--- config.mk ---
export PLATFORM = ihp-sg13g2
export DESIGN_NAME = not_gate_bist_flat
export DESIGN_NICKNAME = d
export VERILOG_FILES = /design/src/rtl/not_gate_bist_if.sv /design/src/rtl/not_gate_bist.sv /design/src/flat_wrapper.sv
export SDC_FILE = /design/constraint.sdc
export NUM_CORES = 1
export LEC_CHECK = 0
export CELL_PAD_IN_SITES_DETAIL_PLACEMENT = 0
export CELL_PAD_IN_SITES_GLOBAL_PLACEMENT = 1
export CORE_UTILIZATION = 43
export CTS_CLUSTER_DIAMETER = 200
export DETAILED_ROUTE_END_ITERATION = 7
export DONT_BUFFER_PORTS = 1
export PLACE_DENSITY_LB_ADDON = 0.1
export RECOVER_POWER = 25
export REMOVE_ABC_BUFFERS = 1
export SLEW_MARGIN = 10
export SYNTH_ARGS = -nofsm -noshare
export SYNTH_HDL_FRONTEND = slang
export SYNTH_SLANG_ARGS = --single-unit
--- constraint.sdc ---
create_clock -name clk -period 0.95 [get_ports clk]
set_input_delay 0 -clock clk [delete_from_list [all_inputs] [get_ports clk]]
set_output_delay 0 -clock clk [all_outputs]
set_load 0.005 [all_outputs]
--- src/rtl/not_gate_bist_if.sv ---
// Control/status bundle for not_gate_bist.
// master: the requester (drives start, observes status).
// slave : the BIST controller (observes start, drives status).
// Failure-log signals exist only when NOT_BIST_ERRLOG_EN is defined.
interface not_gate_bist_if #(
    parameter int unsigned WIDTH = 4,
    parameter int unsigned ERR_W = 8
) ();
    logic             start;
    logic             busy;
    logic             done;
    logic             pass;
    logic [ERR_W-1:0] err_count;
`ifdef NOT_BIST_ERRLOG_EN
    logic             fail_valid;
    logic [WIDTH-1:0] fail_vec;
    logic [WIDTH-1:0] fail_out;

    modport master (output start,
                    input  busy, done, pass, err_count, fail_valid, fail_vec, fail_out);
    modport slave  (input  start,
                    output busy, done, pass, err_count, fail_valid, fail_vec, fail_out);
`else
    modport master (output start,
                    input  busy, done, pass, err_count);
    modport slave  (input  start,
                    output busy, done, pass, err_count);
`endif
endinterface

--- src/rtl/not_gate_bist.sv ---
// Self-test controller for a WIDTH-bit inverter bank.
// Steps a stimulus sequence onto dut_in, waits SETTLE cycles per vector,
// checks dut_out == ~dut_in and keeps a saturating count of failing vectors.
// MODE 0: exhaustive 0..2^WIDTH-1; MODE 1: walking-one then walking-zero.
// Optional first-failure log enabled by defining NOT_BIST_ERRLOG_EN.
module not_gate_bist #(
    parameter int unsigned WIDTH  = 4,
    parameter int unsigned SETTLE = 2,
    parameter int unsigned MODE   = 0,
    parameter int unsigned ERR_W  = 8
) (
    input  logic             clk,
    input  logic             reset_n,
    not_gate_bist_if.slave   ctl,
    input  logic [WIDTH-1:0] dut_out,
    output logic [WIDTH-1:0] dut_in
);

    localparam int unsigned NUM_VEC = (MODE == 0) ? (1 << WIDTH) : (2 * WIDTH);
    localparam int unsigned IDX_W   = WIDTH + 1;
    localparam int unsigned CNT_W   = $clog2(SETTLE + 1);

    localparam logic [IDX_W-1:0] LAST_IDX = IDX_W'(NUM_VEC - 1);
    localparam logic [CNT_W-1:0] SETTLE_V = CNT_W'(SETTLE);

    typedef enum logic [1:0] {
        S_IDLE,
        S_RUN,
        S_DONE
    } state_t;

    state_t           state_q, state_d;
    logic [WIDTH-1:0] dut_in_q, dut_in_d;
    logic [IDX_W-1:0] idx_q, idx_d;
    logic [CNT_W-1:0] cnt_q, cnt_d;
    logic [ERR_W-1:0] err_q, err_d;
    logic             busy_q, busy_d;
    logic             done_q, done_d;
    logic             pass_q, pass_d;
    logic             mismatch;
`ifdef NOT_BIST_ERRLOG_EN
    logic             fail_valid_q, fail_valid_d;
    logic [WIDTH-1:0] fail_vec_q, fail_vec_d;
    logic [WIDTH-1:0] fail_out_q, fail_out_d;
`endif

    // Stimulus vector for sequence position idx.
    function automatic logic [WIDTH-1:0] vec_at(input logic [IDX_W-1:0] idx);
        if (MODE == 0)
            return idx[WIDTH-1:0];
        else if (idx < IDX_W'(WIDTH))
            return WIDTH'(1) << idx;
        else
            return ~(WIDTH'(1) << (idx - IDX_W'(WIDTH)));
    endfunction

    // Next-state logic: start acceptance, settle countdown, compare and advance.
    always_comb begin
        state_d  = state_q;
        dut_in_d = dut_in_q;
        idx_d    = idx_q;
        cnt_d    = cnt_q;
        err_d    = err_q;
        busy_d   = busy_q;
        done_d   = done_q;
        pass_d   = pass_q;
`ifdef NOT_BIST_ERRLOG_EN
        fail_valid_d = fail_valid_q;
        fail_vec_d   = fail_vec_q;
        fail_out_d   = fail_out_q;
`endif
        mismatch = (dut_out != ~dut_in_q);

        case (state_q)
            S_IDLE, S_DONE: begin
                if (ctl.start) begin
                    state_d  = S_RUN;
                    dut_in_d = vec_at('0);
                    idx_d    = '0;
                    cnt_d    = SETTLE_V;
                    err_d    = '0;
                    busy_d   = 1'b1;
                    done_d   = 1'b0;
                    pass_d   = 1'b0;
`ifdef NOT_BIST_ERRLOG_EN
                    fail_valid_d = 1'b0;
                    fail_vec_d   = '0;
                    fail_out_d   = '0;
`endif
                end
            end
            S_RUN: begin
                if (cnt_q == CNT_W'(1)) begin
                    if (mismatch) begin
                        if (err_q != '1)
                            err_d = err_q + ERR_W'(1);
`ifdef NOT_BIST_ERRLOG_EN
                        if (!fail_valid_q) begin
                            fail_valid_d = 1'b1;
                            fail_vec_d   = dut_in_q;
                            fail_out_d   = dut_out;
                        end
`endif
                    end
                    cnt_d = SETTLE_V;
                    if (idx_q == LAST_IDX) begin
                        // pass uses err_d so the last vector's verdict is included
                        state_d = S_DONE;
                        busy_d  = 1'b0;
                        done_d  = 1'b1;
                        pass_d  = (err_d == '0);
                    end else begin
                        idx_d    = idx_q + IDX_W'(1);
                        dut_in_d = vec_at(idx_q + IDX_W'(1));
                    end
                end else begin
                    cnt_d = cnt_q - CNT_W'(1);
                end
            end
            default: state_d = S_IDLE;
        endcase
    end

    // State and output registers, asynchronously cleared.
    always_ff @(posedge clk or negedge reset_n) begin
        if (!reset_n) begin
            state_q  <= S_IDLE;
            dut_in_q <= '0;
            idx_q    <= '0;
            cnt_q    <= '0;
            err_q    <= '0;
            busy_q   <= 1'b0;
            done_q   <= 1'b0;
            pass_q   <= 1'b0;
`ifdef NOT_BIST_ERRLOG_EN
            fail_valid_q <= 1'b0;
            fail_vec_q   <= '0;
            fail_out_q   <= '0;
`endif
        end else begin
            state_q  <= state_d;
            dut_in_q <= dut_in_d;
            idx_q    <= idx_d;
            cnt_q    <= cnt_d;
            err_q    <= err_d;
            busy_q   <= busy_d;
            done_q   <= done_d;
            pass_q   <= pass_d;
`ifdef NOT_BIST_ERRLOG_EN
            fail_valid_q <= fail_valid_d;
            fail_vec_q   <= fail_vec_d;
            fail_out_q   <= fail_out_d;
`endif
        end
    end

    assign dut_in        = dut_in_q;
    assign ctl.busy      = busy_q;
    assign ctl.done      = done_q;
    assign ctl.pass      = pass_q;
    assign ctl.err_count = err_q;
`ifdef NOT_BIST_ERRLOG_EN
    assign ctl.fail_valid = fail_valid_q;
    assign ctl.fail_vec   = fail_vec_q;
    assign ctl.fail_out   = fail_out_q;
`endif

endmodule

--- src/flat_wrapper.sv ---
// flat-port wrapper written by rule: the top's interface ports become plain ports
module not_gate_bist_flat 
#(
    parameter int unsigned WIDTH  = 4,
    parameter int unsigned SETTLE = 2,
    parameter int unsigned MODE   = 0,
    parameter int unsigned ERR_W  = 8
)
  (clk, reset_n, dut_out, dut_in, ctl_start, ctl_busy, ctl_done, ctl_pass, ctl_err_count);
  not_gate_bist_if #(.WIDTH(WIDTH), .ERR_W(ERR_W)) ctl_i ();
  input  logic clk;
  input  logic reset_n;
  input  logic [WIDTH-1:0] dut_out;
  output logic [WIDTH-1:0] dut_in;
  input wire logic [$bits(ctl_i.start)-1:0] ctl_start;
  output wire logic [$bits(ctl_i.busy)-1:0] ctl_busy;
  output wire logic [$bits(ctl_i.done)-1:0] ctl_done;
  output wire logic [$bits(ctl_i.pass)-1:0] ctl_pass;
  output wire logic [$bits(ctl_i.err_count)-1:0] ctl_err_count;
  assign ctl_i.start = ctl_start;
  assign ctl_busy = ctl_i.busy;
  assign ctl_done = ctl_i.done;
  assign ctl_pass = ctl_i.pass;
  assign ctl_err_count = ctl_i.err_count;
  not_gate_bist #(.WIDTH(WIDTH), .SETTLE(SETTLE), .MODE(MODE), .ERR_W(ERR_W)) u_core (.clk(clk), .reset_n(reset_n), .ctl(ctl_i), .dut_out(dut_out), .dut_in(dut_in));
endmodule
==> results of run 1 <==
-- Yosys cell counts, types with 2 or more instances --
master	count	area, um^2
nand2b_1	3	27.2
nand3b_1	2	25.4
a221oi_1	5	72.6
a21oi_1	7	63.5
nand3_1	8	72.6
nor2_1	11	79.8
nor2b_2	2	25.4
buf_1	5	36.3
a21o_1	4	50.8
dfrbpq_1	20	980
o21ai_1	7	63.5
inv_1	4	21.8
xor2_1	6	87.1
nor3_1	8	72.6
and3_1	3	38.1
and2_1	2	18.1
nand2_1	13	94.3
nor2b_1	5	45.4
nand4_1	7	76.2
-- critical path, cell delays in order (launching register included) --
cell and delay, ps:
dfrbpq_2 200, xor2_1 100, and4_2 130, buf_8 80, nor3_2 110, nand3_1 130
buf_1 90, o21ai_1 80
-- per-stage QoR --
step / util / hold slack, ps / power, W / setup WS, ps / std cells
floorplan: - / 81.1 / 0.00190 / -123 / 122
global placement: 0.522 / 90.9 / 0.00216 / -70.5 / 164
detailed placement: 0.522 / 91.5 / 0.00218 / -113 / 164
CTS: 0.559 / 67.8 / 0.00252 / -75.7 / 174
global route: 0.568 / 81.1 / 0.00268 / -172 / 178
finish: 0.568 / 68.9 / 0.00253 / -80.6 / 178
-- power by group --
group	switching (W)	internal (W)
Sequential	0.0000617	0.00139
Clock	0.000181	0.000105
Combinational	0.000422	0.000370
-- sequential cells by signal, summed over array words and instances (netlist names) --
register              count
u_core.state_q            2
u_core.ctl.pass           1
u_core.idx_q              2
u_core.ctl.err_count      8
u_core.ctl.done           1
u_core.dut_in             3
u_core.cnt_q              2
u_core.ctl.busy           1
-- final timing paths --
kind | end | cells after the start | slack (ps) | from
worst max-delay path | u_core.ctl.err_count[7] | 7 | -80 | u_core.dut_in[0]
worst min register to register | u_core.idx_q[4] | 1 | 310 | u_core.idx_q[4]
worst min-delay path | u_core.state_q[0] | 3 | 70 | ctl_start
min in group asynchronous | u_core.ctl.pass | 2 | 490 | reset_n
worst max register to register | u_core.ctl.err_count[7] | 7 | -80 | u_core.dut_in[0]
max in group asynchronous | u_core.ctl.done | 3 | 150 | reset_n
-- what timing repair did --
action,4_1_cts,5_1_grt
pin swaps,13,3
setup buffers,4,1
hold buffers,2,0
setup endpoints to repair,15,18
endpoints found under the hold margin,23,0
gates resized for setup,11,3
-- layer usage --
metal	track usage	vias up
Metal1	-	571
Metal2	0.157	458
Metal3	0.0791	22
Metal4	0.000451	0
Metal5	0	-
-- cells by family after synthesis --
group,share of synthesized area
buffers and inverters,0.0442
DFF,0.477
muxes,0.00883
and+or+nand+nor,0.300
xor gates and xnor gates,0.0424
AOI/OAI and AO/OA,0.127
-- area by class of cell --
cell class,instances,area (um^2)
Timing Repair Buffer,51,426
Inverter,4,21.8
Multi-Input combinational cell,98,1030
Fill cell,257,1910
Clock buffer,5,45.4
Sequential cell,20,982
==> run metrics, run 1 <==
result of the run finished, violations left; violated checks negative setup slack; CTS sink count 20; power density relative to cell area 1010 nW/um^2; area of the core 4410 um^2; Remaining Overflow, GRT 0; final hold viol count 0; Worst Max-Slew Pin Slew 241 ps; count of distinct cell types in the synthesized netlist 26; Area growth syn-to-layout 22.0%; worst min-delay path class input pin to flop; Maximum Capacitance Violations 0; buffer depth of the longest clock path 2; DRC violations left 0; Antenna Nets Post-Route 0; most common cell after layout, fill and taps aside buf_1; category of the most critical setup path flop to flop; clock latency on the worst-skew pair 190 ps; wl on Metal2 2400 um; sequential cell area fraction in the yosys report 0.477; layout net count 187; Die W 104 um; Finish-stage setup viols 9; timing-limited maximum frequency 0.970 GHz; total via count in the routed design 1051; Port Buffer Count 0; largest clock skew in the final design 5.43 ps; first-pass GRT wire length 6720 um; share of the cycle needed by the critical path after routing 1.08; Placed Area 2300 um^2; Finished Cell Area 2510 um^2; cts bufs inserted 5; worst supply voltage drop on vdd 0.00759 V; worst-path maximum fanout 4; capturing element type of the critical path flop; number of global-route vias before repair 1092; mean routed wirelength per cell 23.5 um; half-perimeter wire length of the detailed placement result 3110 um; clk slew on worst S/H paths 60 ps; Worst Path Arrival 1100 ps; Metal3 wire len 1680 um; ratio of cells with drive above 1 in the final layout 0.169; synthesized instance count 129; Ports 22; area of the die 10800 um^2; per-cell via count in the routed design 5.90; number of antenna violations at the first check in global routing 0; Static Leak 128 nW; min cycle time layout 1030 ps; flip-flop and latch count after synthesis 20; most frequent cells in the layout buf_1 (39), dfrbpq_1 (19), buf_2 (13), nand2_1 (11), nor2_1 (9); number of antenna repair diodes 0; TritonCTS clock tree built; relative slew slack 0.904; highest layer used for signal routing Metal4; first-pass iteration count of the detailed router 4; Yosys Warn Count 1; max-slew violation count 0; tap cell instance count 0; synthesized area per cell 15.9 um^2; Total Routed Length 4180 um; largest net degree at the start of global routing 21; setup total negative slack -491 ps; number of rows created at floorplan 17; total number of H-tree levels 2; number of max-fanout violations in the final report 0; total routing resource utilization after global routing 0.0566; unrepaired setup endpoints after global routing true; Root Driver buf_2; most frequently used flop master after synthesis dfrbpq_1; weighted congestion at the end of routability-driven global placement 0.452; data required time at the worst endpoint 1020 ps; die height 104 um; starting density of the core 0.466; worst-case setup margin in the final layout -80.6 ps; launching element type of the critical path flop; routed wire length on Metal4 98 um; number of design-rule violations left by the first detailed-router iteration 85; cell area after synthesis 2050 um^2
Note: power is estimated with default switching activity, not from simulation.
==> run 2, diff against run 1 <==
GPL_ROUTABILITY_DRIVEN = 0   (was unset)
clock period = 0.8 ns   (was 0.95 ns; I/O delays follow)
==> run 2 against run 1 <==
The run still ends with negative setup slack unresolved. First-iteration DRC count shrank 33%. Sequential power grew 19%. Clock skew grew 0.96 ps. Critical path type unchanged. Flip-flop and latch count is the same. Cell count grew 8.4%. Global-route usage grew 0.11 points. Via count grew 13%. Count of clock-buffer cells in the layout is the same. Clock power grew 21%. Sequential share of layout area shrank 1.9 points. Final area grew 5.4%.
==> run metrics, run 2 (synthesis results as in run 1) <==
half-perimeter wire length of the detailed placement result 3170 um (was 3110 um); worst min-delay path class input pin to flop (unchanged); area of the core 4410 um^2 (unchanged); cts bufs inserted 5 (unchanged); Area growth syn-to-layout 28.6% (was 22.0%); clock latency on the worst-skew pair 200 ps (was 190 ps); violated checks negative setup slack (unchanged); portion of total power attributed to combinational logic 0.329 (was 0.313); tap cell instance count 0 (unchanged); timing-limited maximum frequency 0.966 GHz (was 0.970 GHz); total routing resource utilization after global routing 0.0577 (was 0.0566); max reg flops 8 (unchanged); result of the run finished, violations left (unchanged); Placed Area 2390 um^2 (was 2300 um^2); fill cell count 259 (was 257); largest net degree at the start of global routing 21 (unchanged); Root Driver buf_2 (unchanged); worst supply voltage drop on vdd 0.00959 V (was 0.00759 V); slowest library cell on the worst path and4_2 (was dfrbpq_2); first-pass iteration count of the detailed router 4 (unchanged); Clk pwr share 0.112 (was 0.113); Antenna Nets Post-Route 0 (unchanged); FF+latch area 983 um^2 (was 982 um^2); buffer depth of the longest clock path 2 (unchanged); stage delay of the slowest cell on the critical path 230 ps (was 200 ps); Finish-stage setup viols 18 (was 9); hold-critical path endpoint u_core.idx_q[4] (was u_core.state_q[0]); data required time at the worst endpoint 890 ps (was 1020 ps); die height 104 um (unchanged); Remaining Overflow, GRT 0 (unchanged); utilization after layout 0.599 (was 0.568); register-to-register setup slack -240 ps (was -80 ps); share of power burned in registers 0.559 (was 0.574); clk slew on worst S/H paths 60 ps (about the same); min cycle time layout 1040 ps (was 1030 ps); number of antenna repair diodes 0 (unchanged); multi-input logic area 1040 um^2 (was 1030 um^2); per-cell via count in the routed design 6.16 (was 5.90); ratio of cells with drive above 1 in the final layout 0.207 (was 0.169); start point of the worst min-delay path ctl_start (unchanged); number of max-fanout violations in the final report 0 (unchanged); capturing element type of the critical path flop (unchanged); Finished Cell Area 2640 um^2 (was 2510 um^2); first-pass GRT wire length 6810 um (was 6720 um); Static Leak 120 nW (was 128 nW); unrepaired setup endpoints after global routing true (unchanged); worst path cell trace xor2_1 > and4_2 > nand3b_1 > a221oi_1 > a21o_1 (was xor2_1 > and4_2 > buf_8 > nor3_2 > nand3_1 > buf_1 > o21ai_1); worst-path maximum fanout 4 (unchanged); Maximum Capacitance Violations 0 (unchanged); largest clock skew in the final design 6.39 ps (was 5.43 ps); destination of the worst register-to-register timing path u_core.ctl.pass (was u_core.ctl.err_count[7]); final hold viol count 0 (unchanged); worst-case setup margin in the final layout -235 ps (was -80.6 ps); share of the cycle needed by the critical path after routing 1.29 (was 1.08); number of antenna violations at the first check in global routing 0 (unchanged); Die W 104 um (unchanged); hold_ws 12.7 ps (was 68.9 ps); DRC violations left 0 (unchanged); launching element type of the critical path flop (unchanged); Ports 22 (unchanged); mean routed wirelength per cell 23.1 um (was 23.5 um); TritonCTS clock tree built (unchanged); category of the most critical setup path flop to flop (unchanged); switching share of power 0.268 (was 0.263); Worst Path Arrival 1120 ps (was 1100 ps); layout net count 202 (was 187); setup total negative slack -2960 ps (was -491 ps); most frequent cells in the layout buf_1 (47), buf_2 (19), dfrbpq_1 (18), nand2_1 (10) (was buf_1 (39), dfrbpq_1 (19), buf_2 (13), nand2_1 (11), nor2_1 (9)); total number of H-tree levels 2 (unchanged); most common cell after layout, fill and taps aside buf_1 (unchanged); number of global-route vias before repair 1176 (was 1092); Total Routed Length 4470 um (was 4180 um); count of cells along the worst hold path 3 (unchanged); Worst Max-Slew Pin Slew 205 ps (was 241 ps); starting density of the core 0.466 (unchanged); CTS sink count 20 (unchanged); internal power 0.00226 W (was 0.00186 W); Switching Power 0.000825 W (was 0.000664 W); worst reg2reg path startpoint u_core.dut_in[0] (unchanged); area of the die 10800 um^2 (unchanged); power density relative to cell area 1170 nW/um^2 (was 1010 nW/um^2); number of rows created at floorplan 17 (unchanged); relative slew slack 0.918 (was 0.904); number of design-rule violations left by the first detailed-router iteration 57 (was 85); Port Buffer Count 0 (unchanged); total via count in the routed design 1188 (was 1051); max-slew violation count 0 (unchanged); depth of the most critical reg-to-reg path 5 (was 7)
[run 2: metal layers]
metal / share of wire / vias up / GRT usage / wire length, um
Metal5: 0 / - / 0 / 0
Metal4: 0.030 / 0 / 0.00180 / 132
Metal2: 0.56 / 559 / 0.149 / 2490
Metal3: 0.41 / 25 / 0.0882 / 1840
Metal1: - / 604 / - / -
[run 2: cell type report]
class | instances | area share
multi-input combinational | 98 | 0.393
sequential | 20 | 0.372
timing repair buffer | 66 | 0.209
clock buffer | 5 | 0.0172
inverter | 4 | 0.00824
[run 2: worst max path at each step]
stage / from / endpoint / cells after the start
2_1_floorplan: u_core.dut_in[0] / u_core.ctl.pass / 5
3_3_place_gp: u_core.idx_q[3] / u_core.ctl.pass / 5
3_5_place_dp: u_core.dut_in[0] / u_core.ctl.pass / 5
4_1_cts: u_core.dut_in[0] / u_core.ctl.pass / 5
5_1_grt: u_core.idx_q[3] / u_core.ctl.pass / 7
6_report: u_core.dut_in[0] / u_core.ctl.pass / 5
[run 2: power groups by stage]
stage	clock, W	combinational, W	sequential (W)
finish	0.000345	0.00101	0.00172
global route	0.000394	0.00112	0.00174
CTS	0.000349	0.000940	0.00172
detailed placement	0	0.000858	0.00174
global placement	0	0.000845	0.00173
floorplan	0	0.000429	0.00183
[run 2: timing repair]
item	4_1_cts	5_1_grt
endpoints found under the setup margin	19	36
hold buffers	2	0
setup buffers	7	1
cloned	0	0
pin swaps	13	11
hold endpoints to repair	23	0
gates resized for setup	12	12
[run 2: critical path: cells and delay by family (launching register included)]
kind,cells,cell delay [ps]
and+or+nand+nor,2,330
AOI/OAI and AO/OA,2,280
xor gates and xnor gates,1,120
DFF,1,200
[run 2: stage by stage]
stage / cells / worst slack, ps / power [W]
after floorplan: 122 / -273 / 0.00226
after global placement: 175 / -204 / 0.00258
after detailed placement: 175 / -237 / 0.00260
after CTS: 189 / -229 / 0.00300
after global routing: 193 / -321 / 0.00325
final: 193 / -235 / 0.00308
==> run 3, diff against run 2 <==
TNS_END_PERCENT = 30   (was unset)
==> run 3 against run 2 <==
The flow still finishes with violations (negative setup slack). Setup slack worse by 16 ps. Register-to-register slack worse by 20 ps. Final area fell by 2.0%. Die area unchanged. Count of clock-buffer cells in the layout did not move. Utilization shrank 1.2 points. Flip-flop and latch count did not move. Via count down 0.51%. Maximum frequency is 1.5% lower. Critical path depth unchanged. Critical path type unchanged.
==> run metrics, run 3 (synthesis results as in run 1) <==
total routing resource utilization after global routing 0.0568 (was 0.0577); relative slew slack 0.919 (was 0.918); CP bufs+invs 0 (unchanged); TritonCTS clock tree built (unchanged); Worst Path Arrival 1140 ps (was 1120 ps); category of the most critical setup path flop to flop (unchanged); CP delay by family, top simple AND/OR/NAND/NOR gates (unchanged); Area growth syn-to-layout 26.1% (was 28.6%); routed wire length on Metal4 118 um (was 132 um); utilization after layout 0.587 (was 0.599); area of the core 4410 um^2 (unchanged); tap cell instance count 0 (unchanged); worst path cell trace xor2_1 > and4_2 > nand3b_1 > a221oi_1 > a21o_1 (unchanged); Finished Cell Area 2590 um^2 (was 2640 um^2); worst supply voltage drop on vdd 0.00958 V (was 0.00959 V); slowest library cell on the worst path and4_2 (unchanged); max reg flops 8 (unchanged); cts bufs inserted 5 (unchanged); worst-path maximum fanout 5 (was 4); die height 104 um (unchanged); timing-limited maximum frequency 0.951 GHz (was 0.966 GHz); number of antenna violations at the first check in global routing 0 (unchanged); clk slew on worst S/H paths 60 ps (about the same); fill cell count 262 (was 259); min cycle time layout 1050 ps (was 1040 ps); capturing element type of the critical path flop (unchanged); Root Driver buf_2 (unchanged); stage delay of the slowest cell on the critical path 240 ps (was 230 ps); worst-case setup margin in the final layout -251 ps (was -235 ps); result of the run finished, violations left (unchanged); clock latency on the worst-skew pair 200 ps (about the same); largest clock skew in the final design 6.96 ps (was 6.39 ps); Port Buffer Count 0 (unchanged); Ports 22 (unchanged); starting density of the core 0.466 (unchanged); worst min-delay path class input pin to flop (unchanged); area of the die 10800 um^2 (unchanged); first-pass iteration count of the detailed router 4 (unchanged); Total Routed Length 4350 um (was 4470 um); number of antenna repair diodes 0 (unchanged); Finish-stage setup viols 18 (unchanged); max-slew violation count 0 (unchanged); Static Leak 122 nW (was 120 nW); Worst Max-Slew Pin Slew 202 ps (was 205 ps); unrepaired setup endpoints after global routing true (unchanged); Maximum Capacitance Violations 0 (unchanged); total number of H-tree levels 2 (unchanged); Placed Area 2390 um^2 (unchanged); launching element type of the critical path flop (unchanged); most common cell after layout, fill and taps aside buf_1 (unchanged); DRC violations left 0 (unchanged); power density relative to cell area 1170 nW/um^2 (about the same); Metal3 wire len 1840 um (about the same); final hold viol count 0 (unchanged); most frequent cells in the layout buf_1 (43), buf_2 (19), dfrbpq_1 (18), nand2_1 (10) (was buf_1 (47), buf_2 (19), dfrbpq_1 (18), nand2_1 (10)); violated checks negative setup slack (unchanged); wl on Metal2 2400 um (was 2490 um); Remaining Overflow, GRT 0 (unchanged); data required time at the worst endpoint 890 ps (about the same); Die W 104 um (unchanged); total via count in the routed design 1182 (was 1188); per-cell via count in the routed design 6.29 (was 6.16); share of the cycle needed by the critical path after routing 1.31 (was 1.29); ratio of cells with drive above 1 in the final layout 0.207 (about the same); number of design-rule violations left by the first detailed-router iteration 63 (was 57); number of max-fanout violations in the final report 0 (unchanged); highest layer used for signal routing Metal4 (unchanged); CTS sink count 20 (unchanged); number of global-route vias before repair 1157 (was 1176); first-pass GRT wire length 6710 um (was 6810 um); half-perimeter wire length of the detailed placement result 3170 um (unchanged); Antenna Nets Post-Route 0 (unchanged); buffer depth of the longest clock path 2 (unchanged); number of rows created at floorplan 17 (unchanged); layout net count 197 (was 202); largest net degree at the start of global routing 21 (unchanged); mean routed wirelength per cell 23.1 um (about the same)
==> run 3: worst paths after layout <==
| kind | endpoint | slack [ps] | depth (start not counted) | from |
|---|---|---|---|---|
| worst max-delay path | u_core.ctl.pass | -250 | 5 | u_core.dut_in[0] |
| worst min-delay path | u_core.idx_q[4] | 10 | 3 | ctl_start |
| worst max register to register | u_core.ctl.pass | -250 | 5 | u_core.dut_in[0] |
| worst min register to register | u_core.ctl.done | 310 | 2 | u_core.ctl.done |
| max in group asynchronous | u_core.ctl.done | 100 | 3 | reset_n |
| min in group asynchronous | u_core.ctl.err_count[7] | 480 | 2 | reset_n |
==> run 3: area by class of cell <==
cell class | count | area [um^2] | share of cell area
multi-input cells | 98 | 1040 | 0.401
inverters | 4 | 21.8 | 0.00841
repair buffers | 61 | 501 | 0.193
flip-flops and latches | 20 | 983 | 0.380
clock buffers | 5 | 45.4 | 0.0175
==> run 3: timing repair <==
| item | in CTS | in global routing |
|---|---|---|
| resized for setup | 11 | 11 |
| hold buffers | 2 | 0 |
| setup endpoints to repair | 19 | 36 |
| pin swaps | 11 | 9 |
| setup buffers | 3 | 0 |
| endpoints found under the hold margin | 23 | 0 |
==> run 3: power by group <==
part,switching [W],internal [W]
clock network,0.000218,0.000125
logic,0.000511,0.000442
registers,0.0000752,0.00165
==> run 3: metal layers <==
layer | track usage | up-vias
Metal1 | - | 596
Metal2 | 0.146 | 560
Metal3 | 0.0872 | 26
Metal4 | 0.00180 | 0
Metal5 | 0 | -
==> run 3: stage by stage <==
step           std cells  setup slack, ps  total power (W)  hold slack (ps)  setup TNS [ps]
2_1_floorplan        122             -273          0.00226             81.1           -2280
3_3_place_gp         175             -204          0.00258             90.6           -2820
3_5_place_dp         175             -237          0.00260             94.1           -3070
4_1_cts              185             -239          0.00298             63.1           -3180
5_1_grt              188             -323          0.00319           -0.131           -4300
6_report             188             -251          0.00302             14.7           -2830
==> run 3: worst min-delay path, stage by stage <==
cell and delay [ps]:
nand2_2 70, a21oi_1 80, nor2b_1 30
